===== config.mk =====
export PLATFORM = ihp-sg13g2
export DESIGN_NAME = fifo_uart_tx
export DESIGN_NICKNAME = d
export VERILOG_FILES = /design/src/rtl/fifo_uart_tx.sv
export SDC_FILE = /design/constraint.sdc
export NUM_CORES = 1
export LEC_CHECK = 0
export BUFFER_PORTS_ARGS = -buffer_cell sg13g2_buf_2
export CORE_MARGIN = 22
export CORE_UTILIZATION = 52
export DETAILED_ROUTE_END_ITERATION = 12
export GPL_ROUTABILITY_DRIVEN = 1
export PLACE_DENSITY = 0.76
export REMOVE_ABC_BUFFERS = 1
export SLEW_MARGIN = 20
export SYNTH_ARGS = -nofsm -noshare
export SYNTH_HDL_FRONTEND = slang
export SYNTH_SLANG_ARGS = --single-unit

===== constraint.sdc =====
create_clock -name clock -period 1.25 [get_ports clock]
set_clock_uncertainty 0.15 [all_clocks]
set_input_delay 0.1875 -clock clock [delete_from_list [all_inputs] [get_ports clock]]
set_output_delay 0.1875 -clock clock [all_outputs]
set_load 0.02 [all_outputs]

===== src/rtl/fifo_uart_tx.sv =====
// Drains a byte FIFO and serialises each popped word onto an 8N1 UART line.
// All outputs are registered from the current state, so tx trails the FSM by one cycle.
module fifo_uart_tx #(
    parameter int DATA_WIDTH = 8,
    parameter int CLOCK_FREQ = 100000000,
    parameter int BAUD_RATE  = 9600
) (
    input  logic                  clock,
    input  logic                  reset_n,
    input  logic                  enable,
    input  logic [DATA_WIDTH-1:0] fifo_data,
    input  logic                  fifo_empty,
    input  logic                  fifo_busy,
    output logic                  fifo_pop,
    output logic                  tx,
    output logic                  tx_active
);
    localparam int CLKS_PER_BIT = CLOCK_FREQ / BAUD_RATE;
    localparam int BAUD_W       = $clog2(CLKS_PER_BIT);
    localparam int IDX_W        = (DATA_WIDTH > 1) ? $clog2(DATA_WIDTH) : 1;
    localparam logic [BAUD_W-1:0] BAUD_LAST = BAUD_W'(CLKS_PER_BIT - 1);
    localparam logic [IDX_W-1:0]  IDX_LAST  = IDX_W'(DATA_WIDTH - 1);

    typedef enum logic [2:0] {
        ST_IDLE  = 3'd0,
        ST_LOAD  = 3'd1,
        ST_START = 3'd2,
        ST_DATA  = 3'd3,
        ST_STOP  = 3'd4
    } state_t;

    state_t                r_state;
    logic [DATA_WIDTH-1:0] r_shift;
    logic [IDX_W-1:0]      r_bit_idx;
    logic [BAUD_W-1:0]     r_baud_cnt;
    logic                  r_tx;
    logic                  r_pop;
    logic                  r_active;

    state_t                w_state_next;
    logic [DATA_WIDTH-1:0] w_shift_next;
    logic [IDX_W-1:0]      w_bit_idx_next;
    logic [BAUD_W-1:0]     w_baud_cnt_next;
    logic                  w_tx_next;
    logic                  w_pop_next;
    logic                  w_active_next;
    logic                  w_baud_done;
    logic                  w_can_pop;

    assign w_baud_done = (r_baud_cnt == BAUD_LAST);
    assign w_can_pop   = enable && !fifo_empty && !fifo_busy;

    always_ff @(posedge clock or negedge reset_n) begin
        if (!reset_n) begin
            r_state    <= ST_IDLE;
            r_shift    <= '0;
            r_bit_idx  <= '0;
            r_baud_cnt <= '0;
            r_tx       <= 1'b1;
            r_pop      <= 1'b0;
            r_active   <= 1'b0;
        end else begin
            r_state    <= w_state_next;
            r_shift    <= w_shift_next;
            r_bit_idx  <= w_bit_idx_next;
            r_baud_cnt <= w_baud_cnt_next;
            r_tx       <= w_tx_next;
            r_pop      <= w_pop_next;
            r_active   <= w_active_next;
        end
    end

    always_comb begin
        w_state_next    = r_state;
        w_shift_next    = r_shift;
        w_bit_idx_next  = r_bit_idx;
        w_baud_cnt_next = r_baud_cnt + BAUD_W'(1);
        w_tx_next       = 1'b1;
        w_pop_next      = 1'b0;
        w_active_next   = 1'b1;

        case (r_state)
            ST_IDLE: begin
                w_baud_cnt_next = '0;
                w_bit_idx_next  = '0;
                w_active_next   = w_can_pop;
                // fifo_data is only trusted in this cycle; the frame runs from the copy
                if (w_can_pop) begin
                    w_shift_next = fifo_data;
                    w_pop_next   = 1'b1;
                    w_state_next = ST_LOAD;
                end
            end
            ST_LOAD: begin
                w_baud_cnt_next = '0;
                w_state_next    = ST_START;
            end
            ST_START: begin
                w_tx_next = 1'b0;
                if (w_baud_done) begin
                    w_baud_cnt_next = '0;
                    w_bit_idx_next  = '0;
                    w_state_next    = ST_DATA;
                end
            end
            ST_DATA: begin
                w_tx_next = r_shift[0];
                if (w_baud_done) begin
                    w_baud_cnt_next = '0;
                    w_shift_next    = r_shift >> 1;
                    if (r_bit_idx == IDX_LAST) begin
                        w_state_next = ST_STOP;
                    end else begin
                        w_bit_idx_next = r_bit_idx + IDX_W'(1);
                    end
                end
            end
            ST_STOP: begin
                if (w_baud_done) begin
                    w_baud_cnt_next = '0;
                    w_state_next    = ST_IDLE;
                end
            end
            default: begin
                w_state_next    = ST_IDLE;
                w_shift_next    = '0;
                w_bit_idx_next  = '0;
                w_baud_cnt_next = '0;
                w_active_next   = 1'b0;
            end
        endcase
    end

    assign fifo_pop  = r_pop;
    assign tx        = r_tx;
    assign tx_active = r_active;
endmodule


===== ihp-sg13g2_excerpts/config.mk =====
# Some lines of ihp-sg13g2/config.mk
# The design's config.mk overrides what is set with ?=.
export DONT_USE_CELLS += \
sg13g2_lgcp_1 \
sg13g2_sighold \
sg13g2_slgcp_1 \
sg13g2_dfrbp_2
export MIN_ROUTING_LAYER    ?= Metal2
export MAX_ROUTING_LAYER    ?= Metal5

===== ihp-sg13g2_excerpts/tech.lef =====
# Some lines of ihp-sg13g2/lef/sg13g2_tech.lef
LAYER Metal1
  TYPE ROUTING ;
  DIRECTION HORIZONTAL ;
  PITCH 0.42 ;
  WIDTH 0.16 ;
END Metal1
LAYER Metal2
  TYPE ROUTING ;
  DIRECTION VERTICAL ;
  PITCH 0.48 ;
  WIDTH 0.20 ;
END Metal2
LAYER Metal3
  TYPE ROUTING ;
  DIRECTION HORIZONTAL ;
  PITCH 0.42 ;
  WIDTH 0.20 ;
END Metal3
LAYER Metal4
  TYPE ROUTING ;
  DIRECTION VERTICAL ;
  PITCH 0.48 ;
  WIDTH 0.20 ;
END Metal4
LAYER Metal5
  TYPE ROUTING ;
  DIRECTION HORIZONTAL ;
  PITCH 0.42 ;
  WIDTH 0.20 ;
END Metal5
# Some lines of ihp-sg13g2/lef/sg13g2_stdcell.lef
SITE CoreSite
  CLASS CORE ;
  SIZE 0.48 BY 3.78 ;
END CoreSite

===== ihp-sg13g2_excerpts/setRC.tcl =====
# Some lines of ihp-sg13g2/setRC.tcl
# kohm/um and pF/um, for estimates until the routed wires are extracted.
set_layer_rc -layer Metal2 -resistance 2.53519E-03 -capacitance 1.69121E-04
set_layer_rc -layer Metal3 -resistance 1.54329E-03 -capacitance 1.82832E-04
set_layer_rc -layer Metal4 -resistance 6.31424E-04 -capacitance 1.66454E-04
set_layer_rc -layer Metal5 -resistance 6.84051E-04 -capacitance 8.57431E-05
set_wire_rc -signal -resistance 2.07259E-03 -capacitance 1.73072E-04
set_wire_rc -clock -resistance 2.48603E-03 -capacitance 1.44812E-04

===== ihp-sg13g2_excerpts/cells.lib =====
/* Parts of the Liberty data used for synthesis and timing (excerpt, values as in the source).
   Cells: for some kinds of gate, the type with the most total area after synthesis of run 1. It
   also covers part of the worst setup path after layout of run 1. Some of that path's arcs have
   their delay table, with only the index points near the path's slews and loads. Of an arc's
   conditions, only those that set its delay on the path are kept. Further tables are examples, with
   their first few index points only. Everything else is left out. */
/* ihp-sg13g2/lib/sg13g2_stdcell_typ_1p20V_25C.lib */
library (sg13g2_stdcell_typ_1p20V_25C) {
  delay_model : table_lookup;
  capacitive_load_unit (1,pf);
  leakage_power_unit : "1pW";
  time_unit : "1ns";
  voltage_unit : "1V";
  nom_temperature : 25;
  nom_voltage : 1.2;
  operating_conditions (sg13g2_stdcell_typ_1p20V_25C) {
    process : 1;
    temperature : 25;
    voltage : 1.2;
  }
  power_lut_template (POWER_7x7ds1) {
    variable_1 : input_transition_time;
    variable_2 : total_output_net_capacitance;
  }
  lu_table_template (TIMING_DELAY_7x7ds1) {
    variable_1 : input_net_transition;
    variable_2 : total_output_net_capacitance;
  }
  power_lut_template (passive_POWER_7x1ds1) {
    variable_1 : input_transition_time;
  }
  cell (sg13g2_a21oi_2) {
    area : 14.5152;
    pin (Y) {
      direction : "output";
      function : "!((A1*A2)+B1)";
      timing () {
        related_pin : "A1";
        timing_sense : negative_unate;
        timing_type : combinational;
        cell_rise (TIMING_DELAY_7x7ds1) {
          index_1 ("0.0186, 0.0966, 0.174");
          index_2 ("0.001, 0.0468");
          values ( \
            "0.0426892, 0.17852", \
            "0.0672979, 0.210893", \
            "0.0802396, 0.238021" \
          );
        }
      }
    }
    pin (A1) {
      direction : "input";
      capacitance : 0.00581304;
      rise_capacitance : 0.00575811;
      fall_capacitance : 0.00586796;
    }
    pin (A2) {
      direction : "input";
      capacitance : 0.00608028;
      rise_capacitance : 0.00617136;
      fall_capacitance : 0.0059892;
    }
    pin (B1) {
      direction : "input";
      capacitance : 0.00564011;
      rise_capacitance : 0.00578165;
      fall_capacitance : 0.00549856;
    }
  }
  cell (sg13g2_buf_8) {
    area : 23.5872;
    pin (X) {
      direction : "output";
      function : "A";
      timing () {
        related_pin : "A";
        timing_sense : positive_unate;
        timing_type : combinational;
        cell_rise (TIMING_DELAY_7x7ds1) {
          index_1 ("0.0186, 0.0966, 0.174");
          index_2 ("0.001, 0.1872, 0.312");
          values ( \
            "0.0558704, 0.128711, 0.172578", \
            "0.0936785, 0.167695, 0.211413", \
            "0.118276, 0.194256, 0.23788" \
          );
        }
      }
    }
    pin (A) {
      direction : "input";
      capacitance : 0.00856578;
      rise_capacitance : 0.00870885;
      fall_capacitance : 0.00842272;
    }
  }
  cell (sg13g2_dfrbpq_1) {
    area : 48.9888;
    cell_leakage_power : 510.516;
    pin (Q) {
      direction : "output";
      function : "IQ";
      timing () {
        related_pin : "CLK";
        timing_sense : non_unate;
        timing_type : rising_edge;
        cell_fall (TIMING_DELAY_7x7ds1) {
          index_1 ("0.0186, 0.0966");
          index_2 ("0.001, 0.0234");
          values ( \
            "0.154285, 0.209118", \
            "0.191894, 0.246853" \
          );
        }
      }
    }
    pin (CLK) {
      direction : "input";
      capacitance : 0.00276968;
      rise_capacitance : 0.00296935;
      fall_capacitance : 0.00253673;
      internal_power () {
        rise_power (passive_POWER_7x1ds1) {
          index_1 ("0.0186, 0.0966, 0.174");
          values ( \
            "0.0110468, 0.0106605, 0.0106869" \
          );
        }
      }
    }
    pin (D) {
      direction : "input";
      capacitance : 0.00141962;
      rise_capacitance : 0.00140953;
      fall_capacitance : 0.00142972;
    }
    pin (RESET_B) {
      direction : "input";
      capacitance : 0.00508666;
      rise_capacitance : 0.00509659;
      fall_capacitance : 0.00507838;
    }
    ff (IQ,IQN) {
      clear : "RESET_B'";
      clocked_on : "CLK";
      next_state : "D";
    }
  }
  cell (sg13g2_mux2_1) {
    area : 18.144;
    cell_leakage_power : 246.339;
    pin (X) {
      direction : "output";
      function : "(!S*A0)+(S*A1)";
      timing () {
        related_pin : "S";
        timing_sense : negative_unate;
        timing_type : combinational;
        when : "(A0 * !A1)";
        cell_fall (TIMING_DELAY_7x7ds1) {
          index_1 ("0.0186, 0.0966, 0.174");
          index_2 ("0.001, 0.0234");
          values ( \
            "0.138607, 0.204684", \
            "0.171992, 0.237997", \
            "0.193266, 0.259153" \
          );
        }
      }
    }
    pin (A0) {
      direction : "input";
      capacitance : 0.00278055;
      rise_capacitance : 0.00282301;
      fall_capacitance : 0.00273808;
    }
    pin (A1) {
      direction : "input";
      capacitance : 0.00288461;
      rise_capacitance : 0.0029269;
      fall_capacitance : 0.00284232;
    }
    pin (S) {
      direction : "input";
      capacitance : 0.00505031;
      rise_capacitance : 0.00509659;
      fall_capacitance : 0.00500403;
    }
  }
  cell (sg13g2_nand3_1) {
    area : 9.072;
    pin (Y) {
      direction : "output";
      function : "!(A*B*C)";
      timing () {
        related_pin : "A";
        timing_sense : negative_unate;
        timing_type : combinational;
        cell_fall (TIMING_DELAY_7x7ds1) {
          index_1 ("0.0966, 0.174, 0.3294");
          index_2 ("0.001, 0.0234, 0.039");
          values ( \
            "0.0694206, 0.217081, 0.310674", \
            "0.0856332, 0.252329, 0.347774", \
            "0.108146, 0.311207, 0.416124" \
          );
        }
      }
    }
    pin (A) {
      direction : "input";
      capacitance : 0.00287977;
      rise_capacitance : 0.00291574;
      fall_capacitance : 0.0028438;
    }
    pin (B) {
      direction : "input";
      capacitance : 0.00300949;
      rise_capacitance : 0.00311491;
      fall_capacitance : 0.00290407;
    }
    pin (C) {
      direction : "input";
      capacitance : 0.00297917;
      rise_capacitance : 0.00310025;
      fall_capacitance : 0.00285809;
    }
  }
  cell (sg13g2_nor2_1) {
    area : 7.2576;
    cell_leakage_power : 82.9235;
    pin (Y) {
      direction : "output";
      function : "!(A+B)";
      internal_power () {
        related_pin : "B";
        rise_power (POWER_7x7ds1) {
          index_1 ("0.0186, 0.0966");
          index_2 ("0.001, 0.0234");
          values ( \
            "0.00214703, 0.00254861", \
            "0.00206685, 0.00230515" \
          );
        }
      }
    }
    pin (A) {
      direction : "input";
      capacitance : 0.00304068;
      rise_capacitance : 0.00301218;
      fall_capacitance : 0.00306918;
    }
    pin (B) {
      direction : "input";
      capacitance : 0.00291906;
      rise_capacitance : 0.00299277;
      fall_capacitance : 0.00284534;
    }
  }
  cell (sg13g2_nor4_2) {
    area : 21.7728;
    pin (Y) {
      direction : "output";
      function : "!(A+B+C+D)";
      timing () {
        related_pin : "C";
        timing_sense : negative_unate;
        timing_type : combinational;
        cell_rise (TIMING_DELAY_7x7ds1) {
          index_1 ("0.0186, 0.0966, 0.174");
          index_2 ("0.001, 0.0468");
          values ( \
            "0.0914896, 0.366506", \
            "0.115165, 0.392629", \
            "0.13108, 0.416917" \
          );
        }
      }
    }
    pin (A) {
      direction : "input";
      capacitance : 0.00575888;
      rise_capacitance : 0.00569235;
      fall_capacitance : 0.0058254;
    }
    pin (B) {
      direction : "input";
      capacitance : 0.00571716;
      rise_capacitance : 0.00569981;
      fall_capacitance : 0.0057345;
    }
    pin (C) {
      direction : "input";
      capacitance : 0.00567206;
      rise_capacitance : 0.00570015;
      fall_capacitance : 0.00564397;
    }
    pin (D) {
      direction : "input";
      capacitance : 0.00553397;
      rise_capacitance : 0.00571868;
      fall_capacitance : 0.00534926;
    }
  }
}

* Cells and area after synthesis of run 1, for the excerpt's cell types
** Instances and area
- dfrbpq_1 :: count 31, area 1518.7 um^2
- nor2_1 :: count 25, area 181.4 um^2
- mux2_1 :: count 7, area 127.0 um^2
- nand3_1 :: count 9, area 81.6 um^2
- nor4_2 :: count 1, area 21.8 um^2
- a21oi_2 :: count 1, area 14.5 um^2
- other types (21) :: count 96, area 979.4 um^2
- total :: count 170, area 2924.5 um^2

* Worst setup path after layout of run 1, arc by arc
Extracted parasitics: loads include the wires, and delays are computed at the effective capacitance, not at the whole load.
** Start of the path
- Kind :: register to register
- Clock arrival at the launching flip-flop :: 0.2156 ns
** Arc by arc
- dfrbpq_1 :: timing arc CLK to Q, edges rise to fall, input wire delay 0.0000 ns, input transition 0.0366 ns, fanout 2, load 0.0067 pF, arc delay 0.1769 ns, arrival at the output 0.3925 ns
- nand2b_1 :: timing arc A_N to Y, edges fall to fall, input wire delay 0.0000 ns, input transition 0.0298 ns, fanout 1, load 0.0072 pF, arc delay 0.0940 ns, arrival at the output 0.4865 ns
- nor4_2 :: timing arc C to Y, edges fall to rise, input wire delay 0.0001 ns, input transition 0.0563 ns, fanout 2, load 0.0157 pF, arc delay 0.1917 ns, arrival at the output 0.6783 ns
- nand3_1 :: timing arc A to Y, edges rise to fall, input wire delay 0.0003 ns, input transition 0.1869 ns, fanout 2, load 0.0127 pF, arc delay 0.1761 ns, arrival at the output 0.8547 ns
- a21oi_2 :: timing arc A1 to Y, edges fall to rise, input wire delay 0.0002 ns, input transition 0.1469 ns, fanout 1, load 0.0092 pF, arc delay 0.1030 ns, arrival at the output 0.9579 ns
- buf_8 :: timing arc A to X, edges rise to rise, input wire delay 0.0000 ns, input transition 0.0742 ns, fanout 8, load 0.0508 pF, arc delay 0.1023 ns, arrival at the output 1.0602 ns
- mux2_1 :: timing arc S to X, edges rise to fall, input wire delay 0.0005 ns, input transition 0.0392 ns, fanout 1, load 0.0054 pF, arc delay 0.1604 ns, arrival at the output 1.2212 ns
** At the end point
- Data arrival time :: 1.2213 ns
- Required time :: 1.1949 ns
- Path slack :: -0.0264 ns

==> results of run 1 <==
## registers in the layout (all words and copies together), names as in the netlist
name,flops
r_baud_cnt,14
r_shift,8
r_bit_idx,3
r_state,3
fifo_pop,1
tx,1
tx_active,1
## where the power goes
group | total [mW] | internal (mW) | switching, mW
Combinational | 0.478 | 0.238 | 0.240
Sequential | 1.59 | 1.52 | 0.0664
Clock | 0.483 | 0.265 | 0.218
Total | 2.55 | 2.02 | 0.525
## through the flow
step	instance area (um^2)	setup TNS (ns)	hold WS [ns]
floorplan	2829	-0.6783	0.1032
global placement	3192	0	0.1440
detailed placement	3192	-0.1328	0.1362
CTS	3368	-0.05223	0.04540
global route	3438	-1.020	0.03557
finish	3438	-0.1237	0.05283
## routing by layer
metal | vias up | GRT usage (%) | wire, um | part of all wire [%]
Metal4 | 0 | 0 | 264 | 5.3
Metal2 | 601 | 13.49 | 2722 | 55
Metal1 | 709 | - | - | -
Metal5 | - | 0 | 0 | 0
Metal3 | 58 | 7.766 | 1950 | 39
## kinds of logic (layout without fill, tap and decap cells)
kind of cell | after synthesis | count (layout) | share of synthesized area [%]
simple gates | 70 | 70 | 21.53
flops | 31 | 31 | 51.93
compound gates | 29 | 29 | 10.41
buf+inv | 20 | 70 | 5.336
xor+xnor | 13 | 13 | 6.452
mux | 7 | 7 | 4.343
## cell type report
class / count / area, um^2 / area share, %
clock buffer: 9 / 130.6 / 3.799
clock inverter: 1 / 5.443 / 0.1583
inverter: 11 / 59.88 / 1.741
multi-input combinational: 119 / 1286 / 37.41
sequential: 31 / 1522 / 44.27
timing repair buffer: 49 / 433.6 / 12.61
## worst paths after layout
kind / start / endpoint
max: r_baud_cnt[10]$_DFF_PN0_ / r_shift[6]$_DFFE_PN0P_
max in group asynchronous: reset_n / r_baud_cnt[10]$_DFF_PN0_
min reg2reg: r_shift[7]$_DFFE_PN0P_ / r_shift[7]$_DFFE_PN0P_
min in group clock: fifo_busy / fifo_pop$_DFF_PN0_
max reg2reg: r_baud_cnt[10]$_DFF_PN0_ / r_shift[6]$_DFFE_PN0P_
min: reset_n / r_baud_cnt[5]$_DFF_PN0_
## placed cells by master, fill, tap and decap left out, types with 5 or more instances in the layout
| master | netlist | routed |
|---|---|---|
| a22oi_1 | 9 | 9 |
| mux2_1 | 7 | 7 |
| xnor2_1 | 5 | 5 |
| dfrbpq_1 | 31 | 29 |
| nor2_1 | 25 | 25 |
| buf_1 | 4 | 26 |
| nand2_1 | 7 | 6 |
| buf_2 | 1 | 20 |
| xor2_1 | 8 | 8 |
| buf_4 | 4 | 9 |
| a21oi_1 | 8 | 7 |
| o21ai_1 | 6 | 6 |
| and2_1 | 6 | 6 |
| nand2b_1 | 5 | 5 |
| nand3_1 | 9 | 9 |
| inv_1 | 11 | 12 |
## timing repair
action	in CTS	in global routing
setup endpoints to repair	11	26
hold buffers	1	0
setup buffers	3	2
hold endpoints to repair	1	0
resized for setup	1	16
pin swaps	2	10
==> impl_metrics.tcl, run 1 <==
set metrics [dict create \
    rsz0062_at_grt "true" \
    fin_crit_ns 1.276 \
    dp_worst_setup_slack_ns -0.02733 \
    tightest_slew_ns 0.2243 \
    vias_per_cell 6.218 \
    cp_max_fo 8 \
    rows 19 \
    nets 234 \
    initial_core_util_pct 54.39 \
    critical_path.max_stage_delay_ns 0.19 \
    wire_per_inst_um 22.44 \
    syn_area_um2 2925 \
    final-setup-viol-count 7 \
    postLayoutCoreUtil_pct 63.93 \
    fanout_violations 0 \
    areaGrowthSynthToFinish_pct 17.56 \
    cp-end-kind "register" \
    clockBufferDepth 2 \
    path_cells "nand2b_1 -> nor4_2 -> nand3_1 -> a21oi_2 -> buf_8 -> mux2_1" \
    drt_iter0_drc 171 \
    layout-drive-gt1-share_pct 19.55 \
    period_share_pct 102.1 \
    cellPowerDensity_nw_per_um2 740.8 \
    total_power_mw 2.547 \
    violations "negative setup slack" \
    slew_violations 0 \
    first_global_vias 1393 \
    gp_congestion 0.4630 \
    synthesis.instances 170 \
    start_kind "register" \
    maxCapViolations 0 \
    fin_cells 220 \
    nFillCells 263 \
    num_io_pins 16 \
    arrival_ns 1.22 \
    antenna_found_initial 0 \
    max_freq_mhz 783.5 \
    grt-ovfl-total 0 \
    clock_sinks 31 \
    synth_flop_cell "dfrbpq_1" \
    clk_pin_slew_ns 0.04 \
    cts_tree "built" \
    finalWirelength_um 4937 \
    placed_cells_incl_taps 205 \
    slew_headroom_pct 91.05 \
    die_h_um 119.0 \
    hold_viol 0 \
    synthDistinctLibCells 27 \
    grt_pass1_wl_um 7956 \
    clock_latency_ns 0.22 \
    die-area_um2 14160 \
    cp.depth 6 \
    synth_area_leader_cell "dfrbpq_1" \
    path_delay_family "simple AND/OR/NAND/NOR gates" \
    dr_total_vias 1368 \
    ys_seq_elements 31 \
    cts_made_buffers 9 \
    h-tree-depth 3 \
    drc_errors 0 \
    hp-class "input port to asynchronous set/reset pin" \
    ir_drop_uv 9588 \
    outcome "finished with violations" \
    dieWidth_um 119.0 \
    worst-path-buf-inv 1 \
    portBuffers 15 \
    track_usage_pct 5.128 \
    yosysWarnings 1 \
    reg2reg_slack_ns -0.03 \
    required_ns 1.19 \
    diodes 0 \
    syn_area_per_cell_um2 17.20 \
    synth_common_cells "dfrbpq_1 (31), nor2_1 (25), inv_1 (11)" \
    first_pass_iters 4 \
    worstSetupPathType "register to register" \
    dp_hpwl_um 3721 \
    leakage_nw 141.7 \
    cp_slowest_cell "nor4_2" \
    tap_cells 0 \
    cts_root_buffer "buf_4" \
    ys_seq_area_share_pct 51.93 \
    setup_ws_ns -0.02640 \
    synth_top_area_share_pct 51.93 \
    grt_max_degree 9 \
    design.core.area_um2 5378 \
    yosysMostFrequentCell "dfrbpq_1" \
    postRouteAntennaNets 0 \
    rr_worst_depth 6 \
    ys_top_cells_by_area "dfrbpq_1 (52%), nor2_1 (6.2%), mux2_1 (4.3%)" \
]
(Power assumes the default switching activity.)
==> run 2, diff against run 1 <==
--- a/config.mk
+++ b/config.mk
@@ -6,8 +6,7 @@
 export NUM_CORES = 1
 export LEC_CHECK = 0
 export BUFFER_PORTS_ARGS = -buffer_cell sg13g2_buf_2
-export CORE_MARGIN = 22
-export CORE_UTILIZATION = 52
+export CORE_UTILIZATION = 56
 export DETAILED_ROUTE_END_ITERATION = 12
 export GPL_ROUTABILITY_DRIVEN = 1
 export PLACE_DENSITY = 0.76
==> constraint.sdc (replaced) <==
create_clock -name clock -period 1.6 [get_ports clock]
set_clock_uncertainty 0.15 [all_clocks]
set_input_delay 0.24 -clock clock [delete_from_list [all_inputs] [get_ports clock]]
set_output_delay 0.24 -clock clock [all_outputs]
set_load 0.02 [all_outputs]
==> run 2 against run 1 <==
Compared with the run above:
- the flow now finishes without violations
- core utilization grew 1.4 points
- global-route usage grew 0.77 points
- register-to-register slack gained 0.20 ns
- non-clock buffer count shrank 20
- combinational power shrank 40%
- first-iteration DRC count shrank 75%
- critical endpoint is now r_shift[0]$_DFFE_PN0P_
- flip-flop and latch count is the same
- hold slack lost 0.0098 ns
- fmax shrank 11%
- sequential share of layout area grew 3.1 points
==> impl_metrics.tcl, run 2 (synthesis gave the netlist of run 1 again) <==
set metrics [dict create \
    clock_sinks 31 \
    die-area_um2 11510 \
    h-tree-depth 3 \
    arrival_ns 1.37 \
    postCtsSetupRepairBufs 0 \
    dr_total_vias 1262 \
    grt-ovfl-total 0 \
    vias_per_cell 6.310 \
    leakage_nw 122.4 \
    worst-path-buf-inv 0 \
    hp-class "input port to register" \
    clk_pin_slew_ns 0.04 \
    maxCapViolations 0 \
    postRouteAntennaNets 0 \
    dp_hpwl_um 3433 \
    cts_tree "built" \
    critical_path.max_stage_delay_ns 0.27 \
    wl_metal4_um 112 \
    finalWirelength_um 4424 \
    die_h_um 107.3 \
    num_io_pins 16 \
    grt_pass1_wl_um 7315 \
    cp-end-kind "register" \
    whs_ns 0.04299 \
    rows 18 \
    reg2reg_slack_ns 0.17 \
    first_pass_iters 4 \
    dieWidth_um 107.3 \
    fanout_violations 0 \
    required_ns 1.54 \
    cts_made_buffers 9 \
    grt_max_degree 9 \
    cp_max_fo 8 \
    portBuffers 15 \
    tap_cells 0 \
    nets 214 \
    largest_reg_flops 14 \
    cp_slowest_cell "a21oi_2" \
    track_usage_pct 5.896 \
    wire_per_inst_um 22.12 \
    drt_iter0_drc 43 \
    outcome "finished, final reports clean" \
    ir_drop_uv 4313 \
    cts_root_buffer "buf_4" \
    reg_top3 "r_baud_cnt: 14 flops, r_shift: 8 flops" \
    post_cts_resize_count 0 \
    rsz0062_at_grt "false" \
    most-common-layout-cells "dfrbpq_1 (31), nor2_1 (25), buf_2 (15)" \
    tightest_slew_ns 0.2491 \
    nFillCells 238 \
    slew_headroom_pct 90.06 \
    areaGrowthSynthToFinish_pct 9.491 \
    cts_hold_buf 0 \
    route.metal3.wl_um 1842 \
    gp_congestion 0.4825 \
    clock_latency_ns 0.21 \
    final-setup-viol-count 0 \
    clockBufferDepth 2 \
    period_share_pct 89.26 \
    start_kind "register" \
    fin_crit_ns 1.428 \
    max_freq_mhz 700.2 \
    diodes 0 \
    setup_tns_ns 0 \
    design.core.area_um2 4899 \
    worstSetupPathType "register to register" \
    layout-drive-gt1-share_pct 13.50 \
    first_global_vias 1249 \
    cellPowerDensity_nw_per_um2 595.5 \
    hold_viol 0 \
    antenna_found_initial 0 \
    path_cells "and4_1 -> nand3_1 -> a21oi_2 -> mux2_1" \
    drc_errors 0 \
    topRoutingLayerUsed "Metal4" \
    initial_core_util_pct 59.70 \
    path_delay_family "simple AND/OR/NAND/NOR gates" \
    slew_violations 0 \
    wl_metal2_um 2470 \
    regMostFlops "r_baud_cnt" \
    layout_commonest_cell "dfrbpq_1" \
]
## run 2: cell type report
| cell class | count | area [um^2] | share of cell area [%] |
|---|---|---|---|
| sequential | 31 | 1519 | 47.42 |
| multi-input combinational | 119 | 1250 | 39.04 |
| timing repair buffer | 29 | 237.7 | 7.422 |
| clock buffer | 9 | 130.6 | 4.079 |
| inverter | 11 | 59.88 | 1.870 |
| clock inverter | 1 | 5.443 | 0.1700 |
## run 2: worst reg2reg max path, stage by stage (launching register included)
cell,delay (ns)
dfrbpq_1,0.21
and4_1,0.25
nand3_1,0.22
a21oi_2,0.27
mux2_1,0.21
## run 2: metal layers
metal	up-vias	GRT usage [%]
Metal1	667	-
Metal3	33	8.533
Metal5	-	0
Metal4	0	0
Metal2	562	15.97
## run 2: through the flow
step	total power [mW]	area [um^2]	setup slack (ns)	util, %	instances
global route	1.985	3202	0.04519	65.37	200
floorplan	1.463	2829	0.2641	-	161
global placement	1.530	3066	0.2158	62.59	190
CTS	1.921	3202	0.1471	65.37	200
finish	1.907	3202	0.1718	65.37	200
detailed placement	1.549	3066	0.1605	62.59	190
## run 2: worst paths after layout
check | from | end | cells after the start
setup / recovery | r_baud_cnt[1]$_DFF_PN0_ | r_shift[0]$_DFFE_PN0P_ | 4
hold / removal | fifo_data[7] | r_shift[7]$_DFFE_PN0P_ | 3
setup reg to reg | r_baud_cnt[1]$_DFF_PN0_ | r_shift[0]$_DFFE_PN0P_ | 4
hold reg to reg | r_shift[0]$_DFFE_PN0P_ | tx$_DFF_PN1_ | 1
max in group asynchronous | reset_n | r_baud_cnt[11]$_DFF_PN0_ | 2
min in group asynchronous | reset_n | r_shift[6]$_DFFE_PN0P_ | 1
## run 2: power breakdown
part | switching [mW] | internal, mW
registers | 0.0640 | 1.18
logic | 0.148 | 0.140
clock network | 0.163 | 0.207
==> run 3, diff against run 2 <==
--- a/config.mk
+++ b/config.mk
@@ -6,10 +6,10 @@
 export NUM_CORES = 1
 export LEC_CHECK = 0
 export BUFFER_PORTS_ARGS = -buffer_cell sg13g2_buf_2
-export CORE_UTILIZATION = 56
+export CORE_UTILIZATION = 52
 export DETAILED_ROUTE_END_ITERATION = 12
 export GPL_ROUTABILITY_DRIVEN = 1
-export PLACE_DENSITY = 0.76
+export PLACE_DENSITY = 0.74
 export REMOVE_ABC_BUFFERS = 1
 export SLEW_MARGIN = 20
 export SYNTH_ARGS = -nofsm -noshare
==> constraint.sdc (replaced) <==
create_clock -name clock -period 1.3 [get_ports clock]
set_clock_uncertainty 0.15 [all_clocks]
set_input_delay 0.195 -clock clock [delete_from_list [all_inputs] [get_ports clock]]
set_output_delay 0.195 -clock clock [all_outputs]
set_load 0.02 [all_outputs]
==> run 3 against run 2 <==
Compared with the run above:
- die area is 5.1% higher
- sequential power rose by 22%
- hold slack worse by 0.0048 ns
- via count grew 3.1%
- global-route usage about the same
- register-to-register slack worse by 0.13 ns
- cell count increased by 7.5%
- critical path depth up 2
- count of clock-buffer cells in the layout is the same
- largest power group unchanged
- clock power grew 26%
- wire length rose by 9.9%
==> impl_metrics.tcl, run 3 (synthesis gave the netlist of run 1 again) <==
set metrics [dict create \
    grt_pass1_wl_um 7833 \
    arrival_ns 1.20 \
    dieWidth_um 110.0 \
    cp.depth 6 \
    wl_metal4_um 152 \
    whs_ns 0.03819 \
    total_power_mw 2.442 \
    dr_total_vias 1301 \
    rr_worst_depth 6 \
    drt_iter0_drc 81 \
    path_cells "nand2b_1 -> nor4_2 -> nand3_1 -> a21oi_2 -> buf_8 -> mux2_1" \
    track_usage_pct 5.849 \
    required_ns 1.24 \
    rsz0062_at_grt "true" \
    drc_errors 0 \
    layout_commonest_cell "dfrbpq_1" \
    hold_viol 0 \
    vias_per_cell 6.051 \
    dp_hpwl_um 3641 \
    cp_slowest_cell "dfrbpq_1" \
    clk_pin_slew_ns 0.04 \
    initial_core_util_pct 54.74 \
    fin_crit_ns 1.259 \
    first_global_vias 1319 \
    slew_violations 0 \
    num_io_pins 16 \
    h-tree-depth 3 \
    placed_area_um2 3164 \
    path_delay_family "simple AND/OR/NAND/NOR gates" \
    regMostFlops "r_baud_cnt" \
    worstSetupPathType "register to register" \
    first_pass_iters 4 \
    postRouteAntennaNets 0 \
    wl_metal2_um 2736 \
    gp_congestion 0.4844 \
    cts_tree "built" \
    worst-path-buf-inv 1 \
    start_kind "register" \
    die_h_um 110.0 \
    r2r_start "r_baud_cnt[12]$_DFF_PN0_" \
    leakage_nw 139.7 \
    nets 229 \
    tightest_slew_ns 0.2290 \
    grt-ovfl-total 0 \
    layout-drive-gt1-share_pct 17.67 \
    setup_tns_ns 0 \
    final-setup-viol-count 0 \
    rows 19 \
    outcome "finished, final reports clean" \
    max_freq_mhz 794.2 \
    fanout_violations 0 \
    most-common-layout-cells "dfrbpq_1 (28), nor2_1 (25), buf_1 (25)" \
    period_share_pct 96.86 \
    largest_reg_flops 14 \
    hp-class "input port to asynchronous set/reset pin" \
    cts_made_buffers 9 \
    final_area_um2 3364 \
    tap_cells 0 \
    grt_max_degree 9 \
    design.core.area_um2 5343 \
    cp_max_fo 8 \
    ir_drop_uv 5500 \
    slew_headroom_pct 90.87 \
    wire_per_inst_um 22.60 \
    cp-end-kind "register" \
    clock_sinks 31 \
    die-area_um2 12100 \
    areaGrowthSynthToFinish_pct 15.01 \
    diodes 0 \
    cp-startpoint "r_baud_cnt[12]$_DFF_PN0_" \
    clock_latency_ns 0.21 \
    portBuffers 15 \
    postLayoutCoreUtil_pct 62.95 \
    cts_root_buffer "buf_4" \
    maxCapViolations 0 \
    clockBufferDepth 2 \
    critical_path.max_stage_delay_ns 0.18 \
    antenna_found_initial 0 \
    finalWirelength_um 4860 \
    route.metal3.wl_um 1971 \
    cellPowerDensity_nw_per_um2 726.0 \
    reg_top3 "r_baud_cnt: 14 flops, r_shift: 8 flops" \
]
[run 3: routing by layer]
metal / global-route usage (%) / share of wire, % / vias up
Metal2: 15.63 / 56 / 571
Metal1: - / - / 696
Metal3: 8.698 / 41 / 34
Metal5: 0 / 0 / -
Metal4: 0 / 3.1 / 0
[run 3: final cells by class]
| class | count | area (um^2) |
|---|---|---|
| Fill cell | 281 | 1980 |
| Sequential cell | 31 | 1524 |
| Multi-Input combinational cell | 119 | 1268 |
| Timing Repair Buffer | 44 | 375.6 |
| Clock buffer | 9 | 130.6 |
| Inverter | 11 | 59.88 |
| Clock inverter | 1 | 5.443 |
[run 3: metrics by stage]
step                worst slack (ns)  cells
floorplan                   -0.03587    161
global placement             0.02674    201
detailed placement         -0.003639    201
CTS                          0.01008    211
global route                -0.04780    215
finish                       0.04081    215
[run 3: worst paths after layout]
kind                                               end  slack [ns]
worst min-delay path            r_shift[7]$_DFFE_PN0P_        0.04
min in group clock                        tx$_DFF_PN1_        0.13
worst max-delay path            r_shift[4]$_DFFE_PN0P_        0.04
worst min register to register            tx$_DFF_PN1_        0.13
max in group asynchronous       r_state[0]$_DFFE_PN0P_        0.66
worst max register to register  r_shift[4]$_DFFE_PN0P_        0.04
[run 3: what timing repair did]
action,CTS,global route
pin swaps,0,5
gates resized for setup,2,7
setup buffers,0,4
hold buffers,0,1
endpoints found under the hold margin,0,1
setup endpoints to repair,4,21
[run 3: where the power goes]
group | switching (mW) | internal, mW
logic | 0.228 | 0.226
clock network | 0.212 | 0.255
registers | 0.0607 | 1.46
